File: src/rtl/seq_detect_param_if.sv
// Serial detector bus: bit/strobe/release inputs and registered status outputs.
interface seq_detect_param_if #(
   parameter int unsigned PAT_LEN = 3,
   parameter int unsigned CNT_W   = 8
);
   localparam int unsigned FILL_W = $clog2(PAT_LEN + 1);

   logic              in;
   logic              next;
   logic              clear_lock;
   logic [1:0]        state_display;
   logic [FILL_W-1:0] fill;
   logic              out;
   logic [CNT_W-1:0]  match_cnt;
   logic              locked;

   modport master (
      output in, next, clear_lock,
      input  state_display, fill, out, match_cnt, locked
   );

   modport slave (
      input  in, next, clear_lock,
      output state_display, fill, out, match_cnt, locked
   );
endinterface

File: src/rtl/seq_detect_param.sv
// Parametrised serial sequence detector with match/lock patterns, overlap
// mode, sticky lock with explicit release, and a saturating match counter.
module seq_detect_param #(
   parameter int unsigned PAT_LEN   = 3,
   parameter logic [7:0]  MATCH_PAT = 8'b010,
   parameter logic [7:0]  LOCK_PAT  = 8'b111,
   parameter bit          OVERLAP   = 1'b1,
   parameter int unsigned CNT_W     = 8
) (
   input  logic                clk,
   input  logic                reset_n,
   seq_detect_param_if.slave   bus
);
   localparam int unsigned FW = $clog2(PAT_LEN + 1);

   typedef enum logic [1:0] {
      IDLE   = 2'd0,
      FILL   = 2'd1,
      RUN    = 2'd2,
      LOCKED = 2'd3
   } state_t;

   state_t               state_q, state_nxt;
   logic [PAT_LEN-1:0]   window_q, window_nxt;
   logic [FW-1:0]        fill_q, fill_nxt;
   logic                 out_q, out_nxt;
   logic                 locked_q, locked_nxt;
   logic [CNT_W-1:0]     cnt_q, cnt_nxt;

   logic                 accept_c;
   logic                 restart_c;
   logic [PAT_LEN-1:0]   shifted_c;
   logic [FW-1:0]        fill_inc_c;
   logic                 full_c;
   logic                 lock_hit_c;
   logic                 match_hit_c;

   // Shared evaluation terms on the post-shift window; clear_lock discards the bit.
   assign accept_c    = bus.next && (state_q != LOCKED) && !bus.clear_lock;
   assign restart_c   = !OVERLAP && out_q;
   assign shifted_c   = {window_q[PAT_LEN-2:0], bus.in};
   assign fill_inc_c  = (fill_q == FW'(PAT_LEN)) ? fill_q : fill_q + FW'(1);
   assign full_c      = (fill_inc_c == FW'(PAT_LEN));
   assign lock_hit_c  = full_c && (shifted_c == LOCK_PAT[PAT_LEN-1:0]);
   assign match_hit_c = full_c && !lock_hit_c && (shifted_c == MATCH_PAT[PAT_LEN-1:0]);

   // State and datapath registers with synchronous active-low reset.
   always_ff @(posedge clk) begin
      if (!reset_n) begin
         state_q  <= IDLE;
         window_q <= '0;
         fill_q   <= '0;
         out_q    <= 1'b0;
         locked_q <= 1'b0;
         cnt_q    <= '0;
      end else begin
         state_q  <= state_nxt;
         window_q <= window_nxt;
         fill_q   <= fill_nxt;
         out_q    <= out_nxt;
         locked_q <= locked_nxt;
         cnt_q    <= cnt_nxt;
      end
   end

   // Next state, window and fill.
   always_comb begin
      state_nxt  = state_q;
      window_nxt = window_q;
      fill_nxt   = fill_q;
      if (bus.clear_lock) begin
         state_nxt  = IDLE;
         window_nxt = '0;
         fill_nxt   = '0;
      end else if (accept_c) begin
         if (restart_c) begin
            // Non-overlap: first bit after a match opens a fresh window.
            state_nxt  = FILL;
            window_nxt = {{(PAT_LEN-1){1'b0}}, bus.in};
            fill_nxt   = FW'(1);
         end else begin
            window_nxt = shifted_c;
            fill_nxt   = fill_inc_c;
            if (lock_hit_c)  state_nxt = LOCKED;
            else if (full_c) state_nxt = RUN;
            else             state_nxt = FILL;
         end
      end
   end

   // Next values of the match level, lock flag and saturating counter.
   always_comb begin
      out_nxt    = out_q;
      locked_nxt = locked_q;
      cnt_nxt    = cnt_q;
      if (bus.clear_lock) begin
         out_nxt    = 1'b0;
         locked_nxt = 1'b0;
      end else if (accept_c) begin
         out_nxt    = !restart_c && match_hit_c;
         locked_nxt = !restart_c && lock_hit_c;
         if (!restart_c && match_hit_c && (cnt_q != '1))
            cnt_nxt = cnt_q + CNT_W'(1);
      end
   end

   assign bus.state_display = state_q;
   assign bus.fill          = fill_q;
   assign bus.out           = out_q;
   assign bus.locked        = locked_q;
   assign bus.match_cnt     = cnt_q;
endmodule

File: src/flat_wrapper.sv
// flat-port wrapper written by rule: the top's interface ports become plain ports
module seq_detect_param_flat 
#(
   parameter int unsigned PAT_LEN   = 3,
   parameter logic [7:0]  MATCH_PAT = 8'b010,
   parameter logic [7:0]  LOCK_PAT  = 8'b111,
   parameter bit          OVERLAP   = 1'b1,
   parameter int unsigned CNT_W     = 8
)
  (clk, reset_n, bus_in, bus_next, bus_clear_lock, bus_state_display, bus_fill, bus_out, bus_match_cnt, bus_locked);
  seq_detect_param_if #(.PAT_LEN(PAT_LEN), .CNT_W(CNT_W)) bus_i ();
  input  logic clk;
  input  logic reset_n;
  input wire logic [$bits(bus_i.in)-1:0] bus_in;
  input wire logic [$bits(bus_i.next)-1:0] bus_next;
  input wire logic [$bits(bus_i.clear_lock)-1:0] bus_clear_lock;
  output wire logic [$bits(bus_i.state_display)-1:0] bus_state_display;
  output wire logic [$bits(bus_i.fill)-1:0] bus_fill;
  output wire logic [$bits(bus_i.out)-1:0] bus_out;
  output wire logic [$bits(bus_i.match_cnt)-1:0] bus_match_cnt;
  output wire logic [$bits(bus_i.locked)-1:0] bus_locked;
  assign bus_i.in = bus_in;
  assign bus_i.next = bus_next;
  assign bus_i.clear_lock = bus_clear_lock;
  assign bus_state_display = bus_i.state_display;
  assign bus_fill = bus_i.fill;
  assign bus_out = bus_i.out;
  assign bus_match_cnt = bus_i.match_cnt;
  assign bus_locked = bus_i.locked;
  seq_detect_param #(.PAT_LEN(PAT_LEN), .MATCH_PAT(MATCH_PAT), .LOCK_PAT(LOCK_PAT), .OVERLAP(OVERLAP), .CNT_W(CNT_W)) u_core (.clk(clk), .reset_n(reset_n), .bus(bus_i));
endmodule
File: config.mk
export PLATFORM = ihp-sg13g2
export DESIGN_NAME = seq_detect_param_flat
export DESIGN_NICKNAME = d
export VERILOG_FILES = /design/src/rtl/seq_detect_param_if.sv /design/src/rtl/seq_detect_param.sv /design/src/flat_wrapper.sv
export SDC_FILE = /design/constraint.sdc
export NUM_CORES = 1
export LEC_CHECK = 0
export ABC_AREA = 1
export BUFFER_PORTS_ARGS = -buffer_cell sg13g2_buf_4
export CAP_MARGIN = 10
export CORE_MARGIN = 17
export CORE_UTILIZATION = 30
export CTS_BUF_LIST = sg13g2_buf_4
export CTS_CLUSTER_DIAMETER = 80
export DETAILED_ROUTE_END_ITERATION = 12
export SLEW_MARGIN = 20
export SYNTH_ARGS = -nofsm -noshare
export SYNTH_HDL_FRONTEND = slang
export SYNTH_SLANG_ARGS = --single-unit
export TNS_END_PERCENT = 1
File: constraint.sdc
create_clock -name clk -period 1 [get_ports clk]
set_input_delay 0.3 -clock clk [delete_from_list [all_inputs] [get_ports clk]]
set_output_delay 0.3 -clock clk [all_outputs]
set_load 0.005 [all_outputs]
==> results.py, run 1 <==
metrics = {
    "sta": {
        "rsz0062_at_grt": "true",
        "period_needed_ns": 0.9949,
        "fmaxAchievable_mhz": 1005,
        "fin_skew_ns": 0.004106,
        "fin_crit_sh": 0.9949,
        "report.final.hold_viol_count": 0,
        "drv_fanout": 0,
        "setup-tns-final_ns": 0,
        "maxSlewViolCount": 0,
        "tightest_slew_ns": 0.1499,
        "maxSlewHeadroom": 0.9402,
        "setup_slack_ns": 0.005051,
        "setup_viol": 0,
    },
    "synthesis": {
        "yosysSeqAreaShare": 0.5161,
        "synthMuxAreaShare": 0,
        "synth_cell_type_count": 19,
        "synth_compound_area_frac": 0.1075,
        "synth_xor_area_frac": 0.02867,
        "synth.yosys.warnings": 1,
        "synth_area_sq_um": 1519,
        "yosys.area_share.simple": 0.2581,
        "synth_cells": 102,
        "ys_seq_elements": 16,
        "avgSynthCellArea_sq_um": 14.89,
        "synth_comb_area_leader": "simple AND/OR/NAND/NOR gates",
    },
    "route": {
        "ant_nets": 0,
        "wl_per_cell_microns": 17.23,
        "totalWireLength_mm": 2.653,
        "vias": 740,
        "drt_iter0_drc": 33,
        "drt_pass1_iterations": 4,
        "vias_per_cell": 4.805,
        "drc": 0,
    },
    "pwr": {
        "p_switching_uw": 181.0,
        "leakage_uw": 0.1807,
        "p_comb_frac": 0.041,
        "p_per_area_nw_per_um2": 611.2,
        "max-vdd-ir-drop_v": 0.005271,
        "switching_share": 0.1434,
        "power_frac_clock": 0.262,
        "seq_power_share": 0.696,
        "p_int_uw": 1081,
    },
    "cells_and_area": {
        "layout_common_cells": "23 x buf_4, 16 x tiehi, 15 x inv_1, 15 x buf_1, 14 x dfrbpq_1",
        "multi_input_area_sq_um": 609.6,
        "nFillCells": 303,
        "fin_util": 0.4301,
        "regArea_sq_um": 787.5,
        "area_growth_pct": 35.96,
        "drive_above_1_share": 0.2532,
        "mostFrequentLayoutCell": "buf_4",
        "fin_nets": 161,
        "diodes": 0,
    },
    "global_routing": {
        "antenna_found_initial": 0,
        "grt_max_degree": 8,
        "globalRouteOverflowTotal": 0,
        "grt_pass1_vias": 755,
        "track_usage": 0.03549,
        "grt_pass1_wl_mm": 4.219,
    },
    "floorplanning": {
        "die_x_microns": 105.2,
        "ios": 19,
        "start_util": 0.3163,
        "core_sq_um": 4801,
        "n_tap_cell": 0,
        "die_area_sq_um": 11060,
        "die_h_microns": 105.2,
        "rows": 18,
    },
    "critical_path": {
        "path_class": "reg2reg",
        "reg2reg_depth": 7,
        "worstPathRequired_ns": 1.06,
        "worstPathMaxFanout": 7,
        "worstPathArrival_ns": 1.06,
        "startpoint": "u_core.bus.match_cnt[0]$_SDFFE_PN0P_",
        "endpoint": "u_core.bus.match_cnt[1]$_SDFFE_PN0P_",
        "start_kind": "register",
        "critPathCaptureType": "register",
        "timing.rr.end": "u_core.bus.match_cnt[1]$_SDFFE_PN0P_",
        "regToRegStartpoint": "u_core.bus.match_cnt[0]$_SDFFE_PN0P_",
        "reg2reg_slack_ns": 0.005,
    },
    "cts": {
        "path_clk_slew_ns": 0.04,
        "numClockSinks": 16,
        "root_buffer": "buf_4",
        "clk_latency_ns": 0.18,
        "cts_tree": "built",
        "htree_levels": 2,
        "numCtsBuffers": 5,
        "cts_buffer_depth": 2,
    },
    "outcome": {
        "status": "complete, no violations",
    },
    "place": {
        "gp_congestion": 0.4699,
        "place_ws_ns": -0.09291,
        "dp_hpwl_mm": 2.215,
        "io_buffers": 18,
    },
    "worst_hold_path": {
        "holdPathStages": 3,
        "min_path_type": "in2reg",
    },
    "job": {
        "drv_cap": 0,
    },
}
## power by group through the flow
stage	Combinational, uW	Clock, uW	Sequential, uW
finish	52.0	331	879
global route	58.6	374	878
CTS	51.2	343	878
detailed placement	51.1	0	888
global placement	50.2	0	888
floorplan	24.1	0	887
## cells in the mapped netlist, drive strengths merged
cell type	count	area, sq um
tiehi	1	7.258
nand3	7	63.50
o21ai	5	45.36
nor3	4	50.80
nor2	13	105.2
nand4	1	10.89
and3	1	12.70
xnor2	2	29.03
a21oi	13	117.9
xor2	1	14.52
buf	2	29.03
nand2	19	148.8
inv	17	99.79
dfrbpq	16	783.8
## cell families after synthesis
logic type | after synthesis
AOI/OAI and AO/OA | 18
DFF | 16
xor gates and xnor gates | 3
other | 1
buffers and inverters | 19
and+or+nand+nor | 45
## worst max-delay path, stage by stage, from the launching register on
cell and delay, ns:
dfrbpq_2 0.20, nand2_2 0.06, nor3_2 0.15, nand4_1 0.17, buf_2 0.15, nand3_1 0.05, nand2_1 0.05, nor2_1 0.05
## final cells by class
class	instances	share of cell area
clock buffer	5	0.03515
sequential	16	0.3814
tie	16	0.05624
timing repair buffer	34	0.1837
multi-input combinational	66	0.2953
inverter	17	0.04833
## metrics by stage
step,std cells,area (sq um),hold WS [ns],total power (uW)
after floorplan,117,1628,0.2787,911.2
after global placement,148,1969,0.3089,937.9
after detailed placement,148,1969,0.3100,939.1
after CTS,153,2043,0.2809,1273
after global routing,154,2065,0.2725,1311
final,154,2065,0.2761,1262
## flip-flops by register name, summed over array words and instances, names as in the netlist
signal	count
u_core.bus.fill	2
u_core.window_q	2
u_core.bus.out	1
u_core.bus.state_display	2
u_core.bus.match_cnt	8
u_core.bus.locked	1
## layer usage
| metal | GRT usage | vias to the layer above | wire length, microns |
|---|---|---|---|
| Metal5 | 0 | - | 0 |
| Metal4 | 0 | 0 | 19 |
| Metal3 | 0.04756 | 8 | 1001 |
| Metal2 | 0.1015 | 304 | 1633 |
| Metal1 | - | 428 | - |
## worst min-delay path by stage
stage / start / slack, ns / endpoint
5_1_grt: reset_n / 0.27 / u_core.bus.match_cnt[0]$_SDFFE_PN0P_
3_3_place_gp: u_core.window_q[0]$_SDFFE_PP0P_ / 0.31 / u_core.window_q[0]$_SDFFE_PP0P_
2_1_floorplan: u_core.window_q[0]$_SDFFE_PP0P_ / 0.28 / u_core.window_q[0]$_SDFFE_PP0P_
3_5_place_dp: u_core.window_q[0]$_SDFFE_PP0P_ / 0.31 / u_core.window_q[0]$_SDFFE_PP0P_
6_report: reset_n / 0.28 / u_core.bus.match_cnt[0]$_SDFFE_PN0P_
4_1_cts: reset_n / 0.28 / u_core.bus.match_cnt[1]$_SDFFE_PN0P_
## what timing repair did
action                     CTS  global route
pin swaps                    0             3
gates resized for setup      1             5
hold buffers                 0             0
setup endpoints to repair    2             8
setup buffers                0             1
No activity file was read; power rests on OpenSTA's default activity.
==> run 2, diff against run 1 <==
- CORE_AREA: not set -> 17 17 80 83
- CORE_MARGIN: 17 -> not set
- CORE_UTILIZATION: 30 -> not set
- DIE_AREA: not set -> 0 0 97 100
==> run 2 against run 1 <==
Clock-buffer cell count is the same. Wire length decreased by 1.3%. Via count is 2.2% higher. Total power down 0.93%. Critical endpoint is now u_core.bus.match_cnt[0]$_SDFFE_PN0P_. Largest cell class unchanged. Largest power group unchanged.
==> results.py, run 2 (synthesis results as in run 1) <==
metrics = {
    "outcome": {
        "status": "complete, no violations",
    },
    "cts": {
        "cts_hold_buf": 0,
        "numClockSinks": 16,
        "numCtsBuffers": 5,
        "path_clk_slew_ns": 0.04,
        "htree_levels": 2,
        "cts_buffer_depth": 2,
        "root_buffer": "buf_4",
        "cts_tree": "built",
        "clk_latency_ns": 0.18,
    },
    "global_routing": {
        "antenna_found_initial": 0,
        "grt_pass1_vias": 813,
        "grt_max_degree": 8,
        "track_usage": 0.04546,
        "globalRouteOverflowTotal": 0,
        "grt_pass1_wl_mm": 4.471,
    },
    "route": {
        "wl_per_cell_microns": 16.79,
        "drt_iter0_drc": 47,
        "ant_nets": 0,
        "vias": 756,
        "drc": 0,
        "dr_wl_metal3_mm": 1.139,
        "highest_layer": "Metal4",
        "vias_per_cell": 4.846,
        "drt-metal2-wl_mm": 1.440,
        "wl_metal4_microns": 40,
        "drt_pass1_iterations": 4,
        "totalWireLength_mm": 2.619,
    },
    "critical_path": {
        "start_kind": "register",
        "path_class": "reg2reg",
        "critPathCaptureType": "register",
        "timing.rr.end": "u_core.bus.match_cnt[0]$_SDFFE_PN0P_",
        "worstPathArrival_ns": 1.05,
        "worstPathRequired_ns": 1.06,
        "regToRegStartpoint": "u_core.bus.match_cnt[0]$_SDFFE_PN0P_",
        "reg2reg_depth": 7,
        "worstPathMaxFanout": 7,
        "reg2reg_slack_ns": 0.02,
    },
    "pwr": {
        "switching_share": 0.1351,
        "max-vdd-ir-drop_v": 0.004586,
        "p_switching_uw": 168.9,
        "leakage_uw": 0.1143,
        "seq_power_share": 0.703,
        "power_frac_clock": 0.254,
        "p_comb_frac": 0.042,
        "power.total_uw": 1250,
        "p_int_uw": 1081,
        "p_per_area_nw_per_um2": 603.4,
    },
    "sta": {
        "hold_slack_ns": 0.2833,
        "fmaxAchievable_mhz": 1016,
        "rsz0062_at_grt": "true",
        "fin_skew_ns": 0.003381,
        "period_needed_ns": 0.9842,
        "setup_viol": 0,
        "maxSlewHeadroom": 0.9434,
        "fin_crit_sh": 0.9842,
        "drv_fanout": 0,
        "tightest_slew_ns": 0.1420,
        "maxSlewViolCount": 0,
        "report.final.hold_viol_count": 0,
    },
    "floorplanning": {
        "n_tap_cell": 0,
        "ios": 19,
        "die_x_microns": 97,
        "start_util": 0.4024,
        "rows": 16,
        "die_h_microns": 100,
        "die_area_sq_um": 9700,
        "core_sq_um": 3774,
    },
    "cells_and_area": {
        "mostFrequentLayoutCell": "buf_4",
        "drive_above_1_share": 0.2372,
        "layout_common_cells": "23 x buf_4, 17 x buf_1, 16 x tiehi, 15 x inv_1, 15 x nand2_1",
        "fin_nets": 163,
        "largest_reg_flops": 8,
        "area_growth_pct": 36.44,
        "diodes": 0,
        "design_area_sq_um": 2072,
    },
    "place": {
        "placed_area_sq_um": 1976,
        "gp_congestion": 0.4730,
        "io_buffers": 18,
        "dp_hpwl_mm": 2.171,
    },
    "worst_hold_path": {
        "worstHoldStart": "reset_n",
        "holdPathEnd": "u_core.bus.match_cnt[5]$_SDFFE_PN0P_",
        "holdPathStages": 3,
        "min_path_type": "in2reg",
    },
    "job": {
        "drv_cap": 0,
    },
}
-- run 2: changes by cell type in the layout (fill, tap and decap cells not counted) --
cell	before	now
buf_1	15	17
nand2_1	13	15
nand2_2	6	4
-- run 2: critical path: stages, from the launching register on --
cell and delay [ns]:
dfrbpq_2 0.20, nand2_2 0.06, nor3_2 0.12, nand4_1 0.18, buf_2 0.16, nand2_1 0.04
nand2_1 0.05, a21oi_1 0.06
-- run 2: how the worst max path moves through the flow --
stage | from | end | depth (start not counted)
6_report | u_core.bus.match_cnt[0]$_SDFFE_PN0P_ | u_core.bus.match_cnt[0]$_SDFFE_PN0P_ | 7
5_1_grt | u_core.bus.match_cnt[0]$_SDFFE_PN0P_ | u_core.bus.match_cnt[0]$_SDFFE_PN0P_ | 7
4_1_cts | u_core.bus.match_cnt[0]$_SDFFE_PN0P_ | u_core.bus.match_cnt[0]$_SDFFE_PN0P_ | 7
3_5_place_dp | bus_in | u_core.bus.match_cnt[6]$_SDFFE_PN0P_ | 9
3_3_place_gp | bus_in | u_core.bus.match_cnt[6]$_SDFFE_PN0P_ | 9
2_1_floorplan | bus_clear_lock | u_core.bus.match_cnt[6]$_SDFFE_PN0P_ | 9
-- run 2: cell type report --
cell class,instances,area (sq um)
clock buffer,5,72.58
fill,229,1702
inverter,17,99.79
multi-input combinational,66,602.4
sequential,16,787.5
tie,16,116.1
timing repair buffer,36,393.7
-- run 2: repair_timing --
item,in CTS,in global routing
gates resized for setup,0,4
endpoints found under the hold margin,0,0
setup buffers,0,2
endpoints found under the setup margin,0,8
-- run 2: per-layer routing --
| metal | track usage | up-vias |
|---|---|---|
| Metal2 | 0.1161 | 316 |
| Metal1 | - | 431 |
| Metal4 | 0 | 0 |
| Metal5 | 0 | - |
| Metal3 | 0.07216 | 9 |
-- run 2: power by group through the flow --
stage	Clock (uW)	Combinational, uW	Sequential (uW)
finish	318	52.7	879
global route	369	60.8	879
CTS	331	52.3	879
detailed placement	0	52.0	888
global placement	0	51.3	888
floorplan	0	24.1	887
-- run 2: through the flow --
step	setup slack, ns	setup TNS, ns	util	cells
after floorplan	-0.01374	-0.01374	-	117
after global placement	-0.04665	-0.1837	0.5236	149
after detailed placement	-0.08867	-0.4360	0.5236	149
after CTS	0.01169	0	0.5428	154
after global routing	-0.1015	-0.4407	0.5490	156
final	0.01576	0	0.5490	156
==> run 3, diff against run 2 <==
- CORE_AREA: 17 17 80 83 -> not set
- CORE_MARGIN: not set -> 17
- CORE_UTILIZATION: not set -> 31
- DIE_AREA: 0 0 97 100 -> not set
==> run 3 against run 2 <==
Die area grew 11%. Hold slack worse by 0.0032 ns. Fmax shrank 0.79%. Highest routed layer unchanged. Clock skew down 0.00066 ns. Global-route usage is 0.74 points lower. Via count rose by 1.6%. Worst setup slack lost 0.0079 ns.
==> results.py, run 3 (synthesis results as in run 1) <==
metrics = {
    "global_routing": {
        "grt_pass1_wl_mm": 4.377,
        "antenna_found_initial": 0,
        "grt_pass1_vias": 768,
        "grt_max_degree": 8,
        "globalRouteOverflowTotal": 0,
        "track_usage": 0.03809,
    },
    "cts": {
        "root_buffer": "buf_4",
        "cts_buffer_depth": 2,
        "numCtsBuffers": 5,
        "clk_latency_ns": 0.18,
        "path_clk_slew_ns": 0.04,
        "htree_levels": 2,
        "cts_hold_buf": 0,
        "cts_tree": "built",
        "numClockSinks": 16,
    },
    "pwr": {
        "power_frac_clock": 0.262,
        "p_per_area_nw_per_um2": 610.3,
        "leakage_uw": 0.1744,
        "p_int_uw": 1081,
        "seq_power_share": 0.696,
        "p_switching_uw": 181.3,
        "switching_share": 0.1436,
        "max-vdd-ir-drop_v": 0.004685,
        "p_comb_frac": 0.042,
    },
    "sta": {
        "setup_viol": 0,
        "maxSlewHeadroom": 0.9463,
        "tightest_slew_ns": 0.1347,
        "period_needed_ns": 0.9921,
        "drv_fanout": 0,
        "rsz0062_at_grt": "true",
        "maxSlewViolCount": 0,
        "fin_skew_ns": 0.002722,
        "setup_slack_ns": 0.007904,
        "fmaxAchievable_mhz": 1008,
        "report.final.hold_viol_count": 0,
        "fin_crit_sh": 0.9921,
        "setup-tns-final_ns": 0,
    },
    "place": {
        "place_ws_ns": -0.08717,
        "dp_hpwl_mm": 2.180,
        "io_buffers": 18,
        "gp_congestion": 0.4514,
    },
    "cells_and_area": {
        "largest_reg_flops": 8,
        "fin_nets": 163,
        "area_growth_pct": 36.20,
        "layout_common_cells": "23 x buf_4, 16 x nand2_1, 16 x buf_1, 16 x tiehi",
        "mostFrequentLayoutCell": "buf_4",
        "nFillCells": 302,
        "diodes": 0,
        "drive_above_1_share": 0.2308,
    },
    "floorplanning": {
        "ios": 19,
        "die_area_sq_um": 10810,
        "die_h_microns": 104.0,
        "n_tap_cell": 0,
        "core_sq_um": 4736,
        "rows": 18,
        "start_util": 0.3207,
        "die_x_microns": 104.0,
    },
    "route": {
        "totalWireLength_mm": 2.683,
        "drc": 0,
        "drt-metal2-wl_mm": 1.527,
        "ant_nets": 0,
        "wl_metal4_microns": 110,
        "dr_wl_metal3_mm": 1.045,
        "drt_pass1_iterations": 4,
        "wl_per_cell_microns": 17.20,
        "vias": 768,
        "vias_per_cell": 4.923,
        "drt_iter0_drc": 56,
    },
    "critical_path": {
        "critPathCaptureType": "register",
        "start_kind": "register",
        "worstPathRequired_ns": 1.06,
        "worstPathMaxFanout": 7,
        "path_class": "reg2reg",
        "worstPathArrival_ns": 1.06,
        "reg2reg_depth": 7,
    },
    "worst_hold_path": {
        "min_path_type": "in2reg",
        "holdPathStages": 3,
    },
    "outcome": {
        "status": "complete, no violations",
    },
    "job": {
        "drv_cap": 0,
    },
}
run 3: power groups by stage:
stage	sequential [uW]	clock (uW)	combinational [uW]
finish	879	331	52.7
global route	878	377	60.2
CTS	878	343	52.6
detailed placement	888	0	52.5
global placement	887	0	51.2
floorplan	887	0	24.1
run 3: layer usage:
metal	vias to the layer above	share of wire	track usage
Metal1	429	-	-
Metal2	318	0.57	0.1003
Metal3	21	0.39	0.05761
Metal4	0	0.041	0
Metal5	-	0	0
run 3: worst paths after layout:
kind | startpoint | slack, ns | endpoint
min | reset_n | 0.28 | u_core.bus.match_cnt[0]$_SDFFE_PN0P_
max reg2reg | u_core.bus.match_cnt[0]$_SDFFE_PN0P_ | 0.008 | u_core.bus.match_cnt[1]$_SDFFE_PN0P_
min reg2reg | u_core.bus.out$_SDFFE_PP0P_ | 0.30 | u_core.bus.out$_SDFFE_PP0P_
max | u_core.bus.match_cnt[0]$_SDFFE_PN0P_ | 0.008 | u_core.bus.match_cnt[1]$_SDFFE_PN0P_
run 3: critical path, stage by stage (launching register included):
cell and delay, ns:
dfrbpq_2 0.20, nand2_2 0.07, nor3_2 0.14, nand4_1 0.17, buf_2 0.15, nand3_1 0.05, nand2_1 0.05, nor2_1 0.05
run 3: metrics by stage:
| step | area (sq um) | util | hold WS (ns) | instances | power, uW |
|---|---|---|---|---|---|
| 2_1_floorplan | 1628 | - | 0.2787 | 117 | 911.2 |
| 3_3_place_gp | 1978 | 0.4176 | 0.2957 | 149 | 938.6 |
| 3_5_place_dp | 1978 | 0.4176 | 0.2986 | 149 | 940.2 |
| 4_1_cts | 2052 | 0.4333 | 0.2736 | 154 | 1274 |
| 5_1_grt | 2068 | 0.4368 | 0.2780 | 156 | 1315 |
| 6_report | 2068 | 0.4368 | 0.2800 | 156 | 1262 |
run 3: timing repair:
item                                    4_1_cts  5_1_grt
endpoints found under the setup margin        1        8
gates resized for setup                       1        1
cloned                                        0        0
pin swaps                                     0        3
setup buffers                                 0        2
endpoints found under the hold margin         0        0
run 3: cell type report:
class                           instances  area (sq um)  share of cell area
Timing Repair Buffer                   36         395.5              0.1912
Clock buffer                            5         72.58             0.03509
Sequential cell                        16         785.6              0.3798
Tie cell                               16         116.1             0.05614
Multi-Input combinational cell         66         598.8              0.2895
Inverter                               17         99.79             0.04825
